[config.mk]
export PLATFORM = ihp-sg13g2
export DESIGN_NAME = arb3_rr_moore_ctrl_flat
export DESIGN_NICKNAME = d
export VERILOG_FILES = /design/src/rtl/arb3_rr_moore_ctrl_if.sv /design/src/rtl/arb3_rr_moore_ctrl.sv /design/src/flat_wrapper.sv
export SDC_FILE = /design/constraint.sdc
export NUM_CORES = 1
export LEC_CHECK = 0
export BUFFER_PORTS_ARGS = -buffer_cell sg13g2_buf_4
export CAP_MARGIN = 20
export CORE_AREA = 20 20 83 86
export CTS_BUF_LIST = sg13g2_buf_4 sg13g2_buf_8
export CTS_CLUSTER_SIZE = 7
export DETAILED_ROUTE_END_ITERATION = 6
export DIE_AREA = 0 0 103 106
export PLACE_DENSITY_LB_ADDON = 0.3
export SYNTH_ARGS = -nofsm -noshare
export SYNTH_HDL_FRONTEND = slang
export SYNTH_SLANG_ARGS = --single-unit
[constraint.sdc]
create_clock -name clk -period 2.6 [get_ports clk]
set_clock_uncertainty 0.1 [all_clocks]
set_input_delay 0.52 -clock clk [delete_from_list [all_inputs] [get_ports clk]]
set_output_delay 0.52 -clock clk [all_outputs]
set_load 0.02 [all_outputs]
[src/rtl/arb3_rr_moore_ctrl_if.sv]
// Request/grant bundle between the requesters and the 3-way round-robin arbiter.
// The slave modport is the arbiter's view; the master modport is the requester side.
interface arb3_rr_moore_ctrl_if #(
  parameter int CW = 4
);
  logic [2:0]    x;
  logic [2:0]    gnt;
  logic [1:0]    gnt_id;
  logic          busy;
  logic [CW-1:0] hold_cnt;
  logic          timeout;

  modport master (
    output x,
    input  gnt,
    input  gnt_id,
    input  busy,
    input  hold_cnt,
    input  timeout
  );

  modport slave (
    input  x,
    output gnt,
    output gnt_id,
    output busy,
    output hold_cnt,
    output timeout
  );
endinterface

[src/rtl/arb3_rr_moore_ctrl.sv]
// Registered 3-requester round-robin arbiter with Moore grant outputs,
// a bounded grant-hold counter and a one-cycle forced-release pulse.
module arb3_rr_moore_ctrl #(
  parameter int MAX_HOLD = 8,
  parameter int CW       = 4
) (
  input  logic                  clk,
  input  logic                  rst_n,
  arb3_rr_moore_ctrl_if.slave   bus
);

  localparam logic [1:0] IDLE = 2'b00;
  localparam logic [1:0] G0   = 2'b01;
  localparam logic [1:0] G1   = 2'b10;
  localparam logic [1:0] G2   = 2'b11;

  localparam logic [CW-1:0] HOLD_LAST = CW'(MAX_HOLD - 1);

  logic [1:0]    state_reg,    state_next;
  logic [1:0]    last_reg,     last_next;
  logic [CW-1:0] hold_cnt_reg, hold_cnt_next;
  logic          timeout_reg,  timeout_next;

  logic [1:0]    cur_id;
  logic          at_limit;

  function automatic logic [1:0] inc3(input logic [1:0] p);
    return (p == 2'd2) ? 2'd0 : p + 2'd1;
  endfunction

  // Returns the grant state for the first active request after pointer p,
  // scanning p+1, p+2 and finally p itself; IDLE if nothing is requesting.
  function automatic logic [1:0] pick(input logic [2:0] req, input logic [1:0] p);
    logic [1:0] c1;
    logic [1:0] c2;
    c1 = inc3(p);
    c2 = inc3(c1);
    if (req[c1])
      return c1 + 2'd1;
    else if (req[c2])
      return c2 + 2'd1;
    else if (req[p])
      return p + 2'd1;
    else
      return IDLE;
  endfunction

  assign cur_id   = state_reg - 2'd1;
  assign at_limit = (hold_cnt_reg == HOLD_LAST);

  always_comb begin
    state_next    = state_reg;
    last_next     = last_reg;
    hold_cnt_next = hold_cnt_reg;
    timeout_next  = 1'b0;
    if (state_reg == IDLE) begin
      state_next    = pick(bus.x, last_reg);
      hold_cnt_next = '0;
    end else if (bus.x[cur_id] && !at_limit) begin
      hold_cnt_next = hold_cnt_reg + CW'(1);
    end else begin
      // Release: a still-high own request here can only mean the limit forced it.
      last_next     = cur_id;
      state_next    = pick(bus.x, cur_id);
      hold_cnt_next = '0;
      timeout_next  = bus.x[cur_id];
    end
  end

  always_ff @(posedge clk or negedge rst_n) begin
    if (!rst_n) begin
      state_reg    <= IDLE;
      last_reg     <= 2'd2;
      hold_cnt_reg <= '0;
      timeout_reg  <= 1'b0;
    end else begin
      state_reg    <= state_next;
      last_reg     <= last_next;
      hold_cnt_reg <= hold_cnt_next;
      timeout_reg  <= timeout_next;
    end
  end

  genvar gi;
  generate
    for (gi = 0; gi < 3; gi++) begin : g_gnt
      assign bus.gnt[gi] = (state_reg == 2'(gi + 1));
    end
  endgenerate

  assign bus.busy     = (state_reg != IDLE);
  assign bus.gnt_id   = bus.busy ? cur_id : 2'd0;
  assign bus.hold_cnt = hold_cnt_reg;
  assign bus.timeout  = timeout_reg;

endmodule

[src/flat_wrapper.sv]
// flat-port wrapper written by rule: the top's interface ports become plain ports
module arb3_rr_moore_ctrl_flat 
#(
  parameter int MAX_HOLD = 8,
  parameter int CW       = 4
)
  (clk, rst_n, bus_x, bus_gnt, bus_gnt_id, bus_busy, bus_hold_cnt, bus_timeout);
  arb3_rr_moore_ctrl_if #(.CW(CW)) bus_i ();
  input  logic clk;
  input  logic rst_n;
  input wire logic [$bits(bus_i.x)-1:0] bus_x;
  output wire logic [$bits(bus_i.gnt)-1:0] bus_gnt;
  output wire logic [$bits(bus_i.gnt_id)-1:0] bus_gnt_id;
  output wire logic [$bits(bus_i.busy)-1:0] bus_busy;
  output wire logic [$bits(bus_i.hold_cnt)-1:0] bus_hold_cnt;
  output wire logic [$bits(bus_i.timeout)-1:0] bus_timeout;
  assign bus_i.x = bus_x;
  assign bus_gnt = bus_i.gnt;
  assign bus_gnt_id = bus_i.gnt_id;
  assign bus_busy = bus_i.busy;
  assign bus_hold_cnt = bus_i.hold_cnt;
  assign bus_timeout = bus_i.timeout;
  arb3_rr_moore_ctrl #(.MAX_HOLD(MAX_HOLD), .CW(CW)) u_core (.clk(clk), .rst_n(rst_n), .bus(bus_i));
endmodule
Yosys cells after proc, flatten, opt, wreduce, memory -nomap -nowiden:

Cells that the tools add are included.

* add/subtract/negate cells: 8
* magnitude comparators: 6
* equality and inequality tests: 9
* multiplexer cells: 29
* bitwise gates (word level): 2
* reductions and logical operators: 5

Operators with widths (number)
* $mux W2: 13
* $lt A2 B3 Y1 const B: 6
* $add A2 B1 Y2 const B: 6
* $bmux W1 S2: 6
* $eq A2 B2 Y1 const B: 6
* $mux W1: 8
* $mux W4: 2
* $add A4 B1 Y4 const B: 1
* $eq A4 B3 Y1 const B: 1
* $eq A2 B1 Y1 const B: 1
* $logic_not A2 Y1: 1
* $ne A2 B1 Y1 const B: 1
* $not A1 Y1: 2
* $reduce_and A2 Y1: 1
* $reduce_bool A2 Y1: 1
* $sub A2 B1 Y2 const B: 1
* $logic_and A1 B1 Y1: 1
* $logic_not A1 Y1: 1

* register bits after elaboration: 9
* input port bits: 5
* output and inout bits: 11
* word-level logic and storage cells: 63

Depth between registers and ports, before layout:

Gate-level depths: netlist (run 1).

* word-level depth: 11
* mapped depth: 5
* gate-level depth less buffers: 4

Worst setup path after synthesis (run 1):

Ideal clock, no wire load.

* path type: input to register
* start: in bus_x[0]
* end: reg u_core.state_reg[1]
* library setup time: 122 ps
* arrival time: 1066 ps
* required time: 2378 ps
* path slack: 1312 ps
* stages: 5
* buffers on the path: 1
* path through: mux2_1 -> a22oi_1 -> buf_4 -> or2_2 -> mux2_1

* cells in the longest elaborated chain, start to end: 7
* elaborated cells on any way between the ends: 22

Ends and longest elaborated chain
* from (decl): RTL line flat_wrapper.sv:11 `input wire logic [$bits(bus_i.x)-1:0] bus_x;`
* $bmux W1 S2: RTL line arb3_rr_moore_ctrl.sv:42, arb3_rr_moore_ctrl.sv:59
* $mux W1 (implied by the code): RTL line arb3_rr_moore_ctrl.sv:42, arb3_rr_moore_ctrl.sv:59
* $mux W2: RTL line arb3_rr_moore_ctrl.sv:42 `else if (req[p])`
* $mux W2: RTL line arb3_rr_moore_ctrl.sv:40 `else if (req[c2])`
* $mux W2: RTL line arb3_rr_moore_ctrl.sv:38 `if (req[c1])`
* $mux W2: RTL line arb3_rr_moore_ctrl.sv:59 `end else if (bus.x[cur_id] && !at_limit) begin`
* $mux W2: RTL line arb3_rr_moore_ctrl.sv:56 `if (state_reg == IDLE) begin`
* to (signal assigned): RTL line arb3_rr_moore_ctrl.sv:77 `state_reg <= state_next;`
* to (decl): RTL line arb3_rr_moore_ctrl.sv:19 `logic [1:0] state_reg, state_next;`

Parallel ways exist; a longest one is shown, timed or not. The select of a mux whose other input is x is not followed.
A chain may end at the register's enable or synchronous reset.

Worst setup path after layout (run 1):

* start: reg u_core.state_reg[1]
* end: out bus_gnt_id[1]

* cells in the longest elaborated chain, start to end: 2
* elaborated cells on any way between the ends: 3

Ends and longest elaborated chain
* $sub A2 B1 Y2 or $reduce_bool A2 Y1 (tied branches): RTL line arb3_rr_moore_ctrl.sv:48, arb3_rr_moore_ctrl.sv:91
* $mux W2 *: RTL line arb3_rr_moore_ctrl.sv:92 `assign bus.gnt_id = bus.busy ? cur_id : 2'd0;`
* to (decl): RTL line flat_wrapper.sv:13 `output wire logic [$bits(bus_i.gnt_id)-1:0] bus_gnt_id;`

Every way passes the cells marked *; elsewhere a longest branch is shown, timed or not.

==> out/results.ini, run 1 <==
[status]
status=complete, no violations

[grt]
track_usage_pct=2.26
grt_pass1_wl_mm=2.69
grt_max_degree=9
grt_antenna_before_repair=0
grt_pass1_vias=462
grt.overflow.total=0

[place]
place_area_um2=1140
hpwl_mm=1.35
dp.cells=74
port_buffers=15
gp_congestion=0.460

[logic_synthesis]
synth_top_area_share_pct=47.2
synth-seq-cells=9
synthesis.area_um2=934
synthCells=59
yosysTopAreaCell=dfrbpq_1
synth_area_leaders=dfrbpq_1 (47%), mux2_1 (7.8%), o21ai_1 (4.9%)
post_synth.cell_area_avg_um2=15.8
syn_nets=64
yosysSeqAreaShare_pct=47.2
synth_cell_types=21
synth_warnings=1

[final_layout]
drive_gt1_share_pct=25.6
fin_util_pct=31.6
final_area_um2=1190
final_common_cell=buf_4
diodes=0
layout_common_cells=buf_4 (18), dfrbpq_1 (9), inv_1 (7)
fin_cells=78
largest_register_ffs=4
finalNetCount=84
area_growth_pct=27.6

[timing]
setup_viol=0
slew_violations=0
tightest_slew_ps=172
final.min_clock_period_ps=1490
slew_headroom_pct=93.1
timing.final.crit_share_pct=57.4
fmax_mhz=670
rsz0062_at_grt=no
final.setup.tns_ps=0
finalHoldViolations=0
drv_fanout=0

[cts]
htree_levels=1
path_clk_slew_ps=40
cts_setup_buffers=0
postCtsHoldBufs=0
cts_buffers=3
clk_latency_ps=160
cts.sinks=9
cts_resized=0
cts_root_buf=buf_4
clk_path_buf_depth=2
cts_tree=built

[die]
tap_cells=0
dieArea_um2=10900
core_um2=3770
io_pins=16
dieWidth_um=103
die_h_um=106
rows=16
initial_utilization_pct=24.8

[drt]
drc_errors=0
antenna_left=0
drtIter0Drc=10
routedWlPerCell_um=21.0
finalWirelength_mm=1.64
dr.pass1.iters=4
via_count=424
via_per_inst=5.44

[power]
ir_drop_mv=1.72
leakage_nw=166
finalPower_w=0.000633
power_density_nw_per_um2=531

[critical_path]
r2r_cells=6
crit_fanout=8
reg2reg_to=u_core.state_reg[1]
cp-end-kind=output port
critPathKind=register to output port
critPathLaunchType=register
r2r_slack_ps=1220
r2r-start=u_core.state_reg[1]
arrival_ps=870
crit_required_ps=1980

[min_path]
hold_class=register to register
whs_endpoint=u_core.bus.hold_cnt[3]
holdPathStages=2
hp-start=u_core.bus.hold_cnt[3]

[run]
maxCapViolCount=0

==> Yosys cell counts (all sizes together) <==
cell	number
a22oi	3
buf	4
inv	6
a221oi	3
and2	1
a21oi	3
xor2	1
xnor2	1
or2	3
nand3	2
nand2	2
o21ai	5
dfrbpq	9
nand2b	3
nor2	6
nor2b	3
mux2	4
==> stage by stage <==
step | worst slack (ps) | hold slack [ps]
final | 1110 | 190
after CTS | 1090 | 194
after detailed placement | 1100 | 183
after global placement | 1120 | 183
after global routing | 1030 | 219
after floorplan | 1310 | 173
==> worst max-delay path by stage <==
stage | from | to | slack [ps] | cells past startpoint
after floorplan | bus_x[0] | u_core.state_reg[1] | 1310 | 5
after global placement | bus_x[0] | u_core.state_reg[1] | 1120 | 6
after detailed placement | bus_x[0] | u_core.state_reg[1] | 1100 | 6
after CTS | u_core.state_reg[1] | bus_gnt[2] | 1090 | 3
after global routing | u_core.state_reg[1] | bus_gnt[2] | 1030 | 3
final | u_core.state_reg[1] | bus_gnt_id[1] | 1110 | 3
==> layer usage <==
metal | vias to the layer above | share of wire [%] | track usage, % | routed length, um
Metal5 | - | 0 | 0 | 0
Metal4 | 0 | 0 | 0 | 0
Metal3 | 0 | 35 | 3.13 | 578
Metal2 | 178 | 65 | 6.44 | 1060
Metal1 | 246 | - | - | -
==> kinds of logic after synthesis <==
group / synth area share (%)
compound gates: 15.9
simple gates: 18.4
xor+xnor: 3.11
buf+inv: 7.57
flops: 47.2
mux: 7.77
==> where the power goes <==
part           internal, W  switching, W
Clock            0.0000433     0.0000285
Sequential        0.000251     0.0000261
Combinational     0.000144      0.000140
Total             0.000439      0.000195
==> critical path: stages, from the launching register on <==
cell and delay (ps):
dfrbpq_1 220, buf_1 180, and2_1 180, buf_4 130
==> cell type report <==
cell class / instances / area (um2)
clock buffers: 3 / 43.5
clock inverters: 1 / 5.44
fillers: 259 / 2580
inverters: 6 / 32.7
multi-input cells: 40 / 423
flip-flops and latches: 9 / 441
repair buffers: 19 / 247
Power figures use the tool's default switching activity.
==> run 2, diff against run 1 <==
==> constraint.sdc (replaced) <==
create_clock -name clk -period 1.45 [get_ports clk]
set_clock_uncertainty 0.1 [all_clocks]
set_input_delay 0.29 -clock clk [delete_from_list [all_inputs] [get_ports clk]]
set_output_delay 0.29 -clock clk [all_outputs]
set_load 0.02 [all_outputs]
==> out/results.ini, run 2 (synthesis gave the netlist of run 1 again) <==
[drt]
antenna_left=0  ; unchanged
drc_errors=0  ; unchanged
drtIter0Drc=27  ; +17
via_per_inst=5.63  ; +3.5%
finalWirelength_mm=1.74  ; +6.1%
routedWlPerCell_um=22.3  ; +6.1%
wl_metal3_um=603  ; +4.3%
via_count=439  ; +3.5%
dr.pass1.iters=4  ; unchanged
wl_metal2_mm=1.12  ; +6.3%
metal4_length_um=7  ; +7 um

[timing]
tightest_slew_ps=193  ; +20.9 ps
slew_headroom_pct=92.3  ; -0.83 points
holdWs_ps=182  ; -8.17 ps
final.setup.tns_ps=0  ; unchanged
rsz0062_at_grt=no
final.min_clock_period_ps=1260
fmax_mhz=795
finalHoldViolations=0  ; unchanged
drv_fanout=0  ; unchanged
timing.final.crit_share_pct=86.7
setup_viol=0  ; unchanged
slew_violations=0  ; unchanged

[status]
status=complete, no violations

[grt]
grt_pass1_vias=486  ; +5.2%
grt_pass1_wl_mm=2.80  ; +4.0%
grt.overflow.total=0  ; unchanged
grt_antenna_before_repair=0  ; unchanged
grt_max_degree=9  ; unchanged
track_usage_pct=2.37  ; +0.11 points

[cts]
cts_root_buf=buf_4
postCtsHoldBufs=0  ; unchanged
cts_tree=built
clk_latency_ps=160  ; about the same
clk_path_buf_depth=2  ; unchanged
path_clk_slew_ps=40  ; about the same
cts_buffers=3  ; unchanged
cts_resized=0  ; unchanged
htree_levels=1  ; unchanged
cts_setup_buffers=0  ; unchanged
cts.sinks=9  ; unchanged

[critical_path]
critPathKind=register to output port
crit_required_ps=1060  ; -920 ps
arrival_ps=870  ; about the same
critPathLaunchType=register
r2r_cells=4  ; -2
r2r-start=u_core.state_reg[1]
setup.worst_path.start=u_core.state_reg[1]
cp-end-kind=output port
crit_fanout=7  ; -1

[die]
die_h_um=106  ; unchanged
rows=16  ; unchanged
dieWidth_um=103  ; unchanged
dieArea_um2=10900  ; unchanged
core_um2=3770  ; unchanged
tap_cells=0  ; unchanged
initial_utilization_pct=24.8  ; unchanged
io_pins=16  ; unchanged

[power]
ir_drop_mv=4.69  ; +170%
power_density_nw_per_um2=962  ; +81%
leakage_nw=168  ; +0.95%

[min_path]
hold_class=register to register
hp-start=u_core.bus.hold_cnt[3]
holdPathStages=2  ; unchanged

[final_layout]
largest_register_ffs=4  ; unchanged
drive_gt1_share_pct=25.6  ; unchanged
finalNetCount=84  ; unchanged
diodes=0  ; unchanged
layout_common_cells=buf_4 (18), dfrbpq_1 (9), inv_1 (7)
final_common_cell=buf_4
fin_util_pct=31.6  ; unchanged
area_growth_pct=27.6  ; unchanged

[run]
maxCapViolCount=0  ; unchanged

[place]
port_buffers=15  ; unchanged
gp_congestion=0.459  ; -0.17%
hpwl_mm=1.42  ; +5.0%

-- run 2: cell counts in the layout (fill, tap and decap cells not counted) --
No cell type changed its count.
-- run 2: critical path: stages, from the launching register on --
cell,delay [ps]
dfrbpq_1,240
buf_1,170
and2_1,170
buf_4,130
-- run 2: final cells by class --
class                           count  area, um2
Fill cell                         258       2580
Multi-Input combinational cell     40        423
Timing Repair Buffer               19        247
Inverter                            6       32.7
Sequential cell                     9        441
Clock inverter                      1       5.44
Clock buffer                        3       43.5
-- run 2: report_power, final --
part	total [W]	switching, W	internal (W)
clock network	0.000131	0.0000528	0.0000778
logic	0.000507	0.000249	0.000258
registers	0.000508	0.0000576	0.000451
-- run 2: worst paths after layout --
| path | slack [ps] | to |
|---|---|---|
| setup / recovery | 190 | bus_gnt_id[1] |
| hold / removal | 180 | u_core.bus.hold_cnt[3] |
| setup reg to reg | 320 | u_core.state_reg[1] |
| hold reg to reg | 180 | u_core.bus.hold_cnt[3] |
| max in group asynchronous | 830 | u_core.bus.timeout |
| min in group asynchronous | 220 | u_core.bus.hold_cnt[2] |
-- run 2: layer usage --
layer / track usage, % / vias to the layer above / share of wire, %
Metal5: 0 / - / 0
Metal4: 0 / 0 / 0.40
Metal3: 3.16 / 5 / 35
Metal2: 6.90 / 189 / 65
Metal1: - / 245 / -
-- run 2: per-stage QoR --
stage | std cells | setup slack (ps) | instance area, um2 | total power [W]
6_report | 78 | 193 | 1190 | 0.00115
5_1_grt | 78 | 106 | 1190 | 0.00122
4_1_cts | 78 | 179 | 1190 | 0.00116
3_5_place_dp | 74 | 262 | 1140 | 0.00102
3_3_place_gp | 74 | 283 | 1140 | 0.00102
2_1_floorplan | 59 | 392 | 934 | 0.000836
==> run 3, diff against run 2 <==
==> constraint.sdc (replaced) <==
create_clock -name clk -period 1.33 [get_ports clk]
set_clock_uncertainty 0.1 [all_clocks]
set_input_delay 0.266 -clock clk [delete_from_list [all_inputs] [get_ports clk]]
set_output_delay 0.266 -clock clk [all_outputs]
set_load 0.02 [all_outputs]
==> out/results.ini, run 3 (synthesis gave the netlist of run 1 again) <==
[status]
status=complete, no violations

[cts]
cts_setup_buffers=0  ; unchanged
clk_path_buf_depth=2  ; unchanged
cts_resized=0  ; unchanged
clk_latency_ps=160  ; about the same
postCtsHoldBufs=0  ; unchanged
cts_tree=built
cts_root_buf=buf_4
cts.sinks=9  ; unchanged
cts_buffers=3  ; unchanged
path_clk_slew_ps=40  ; about the same
htree_levels=1  ; unchanged

[critical_path]
critPathLaunchType=register
crit_fanout=8  ; +1
crit_required_ps=960  ; -100 ps
r2r_slack_ps=230  ; -90 ps
path_cells=buf_1, and2_1, buf_4
critPathKind=register to output port
arrival_ps=860  ; about the same
max_stage_delay_ps=220  ; -20 ps
cp-end-kind=output port
slowest_stage=dfrbpq_1

[final_layout]
fin_util_pct=31.8  ; +0.19 points
largest_register_ffs=4  ; unchanged
final_common_cell=buf_4
finalNetCount=85  ; +1.2%
area_growth_pct=28.3
final_area_um2=1200  ; +0.61%
layout_common_cells=buf_4 (18), dfrbpq_1 (9), inv_1 (7)
diodes=0  ; unchanged
drive_gt1_share_pct=25.3  ; -0.32 points
fillers=271  ; +5.0%

[drt]
via_per_inst=5.63  ; about the same
finalWirelength_mm=1.76  ; +1.6%
via_count=445  ; +1.4%
dr.pass1.iters=3  ; -1
antenna_left=0  ; unchanged
wl_metal3_um=611  ; +1.3%
metal4_length_um=5  ; -29%
drc_errors=0  ; unchanged
route.top_layer_used=Metal4
wl_metal2_mm=1.15  ; +2.0%
drtIter0Drc=34  ; +26%
routedWlPerCell_um=22.3  ; +0.33%

[timing]
finalHoldViolations=0  ; unchanged
drv_fanout=0  ; unchanged
rsz0062_at_grt=no
slew_violations=0  ; unchanged
final.min_clock_period_ps=1230
final.setup.tns_ps=0  ; unchanged
setup_viol=0  ; unchanged
fmax_mhz=814
tightest_slew_ps=204  ; +11.0 ps
timing.final.crit_share_pct=92.4
slew_headroom_pct=91.8  ; -0.44 points

[grt]
track_usage_pct=2.37  ; unchanged
grt_pass1_vias=444  ; -8.6%
grt_pass1_wl_mm=2.76  ; -1.3%
grt.overflow.total=0  ; unchanged
grt_antenna_before_repair=0  ; unchanged
grt_max_degree=9  ; unchanged

[die]
core_um2=3770  ; unchanged
dieArea_um2=10900  ; unchanged
dieWidth_um=103  ; unchanged
rows=16  ; unchanged
initial_utilization_pct=24.8  ; unchanged
tap_cells=0  ; unchanged
io_pins=16  ; unchanged
die_h_um=106  ; unchanged

[power]
power_density_nw_per_um2=1040  ; +8.6%
ir_drop_mv=5.83  ; +24%
leakage_nw=163  ; -2.5%

[place]
gp_congestion=0.459  ; unchanged
hpwl_mm=1.44  ; +1.2%
port_buffers=15  ; unchanged
place_area_um2=1150  ; +0.64%

[min_path]
hold_class=register to register

[run]
maxCapViolCount=0  ; unchanged

-- run 3: report_power, final --
part,switching [W],internal (W),total [W]
registers,0.0000642,0.000492,0.000556
logic,0.000268,0.000285,0.000554
clock network,0.0000580,0.0000848,0.000143
total,0.000390,0.000862,0.00125
-- run 3: metal layers --
| layer | up-vias | track usage [%] |
|---|---|---|
| Metal5 | - | 0 |
| Metal4 | 0 | 0 |
| Metal3 | 2 | 3.03 |
| Metal2 | 198 | 7.08 |
| Metal1 | 245 | - |
-- run 3: stage by stage --
step	hold WS (ps)	total power [W]	cells	setup WS, ps
final	185	0.00125	79	101
after global routing	190	0.00133	79	15.8
after CTS	187	0.00127	79	80.2
after detailed placement	176	0.00112	75	168
after global placement	177	0.00112	75	186
after floorplan	173	0.000911	59	292
-- run 3: worst paths after layout --
check,startpoint,endpoint,cells past startpoint
max reg2reg,u_core.state_reg[1],u_core.state_reg[1],4
min,u_core.bus.hold_cnt[3],u_core.bus.hold_cnt[3],2
max in group asynchronous,rst_n,u_core.bus.hold_cnt[1],2
min in group asynchronous,rst_n,u_core.bus.hold_cnt[3],1
min reg2reg,u_core.bus.hold_cnt[3],u_core.bus.hold_cnt[3],2
max,u_core.state_reg[1],bus_gnt_id[1],3
-- run 3: cell type report --
cell class                      instances  area, um2  share of cell area, %
Inverter                                6       32.7                   2.72
Multi-Input combinational cell         40        423                   35.2
Clock inverter                          1       5.44                  0.454
Timing Repair Buffer                   20        254                   21.2
Clock buffer                            3       43.5                   3.63
Sequential cell                         9        441                   36.8
-- run 3: critical path, delay by kind of cell, from the launching register on --
kind                   cells  cell delay (ps)
DFF                        1              220
buffers and inverters      2              300
and+or+nand+nor            1              180
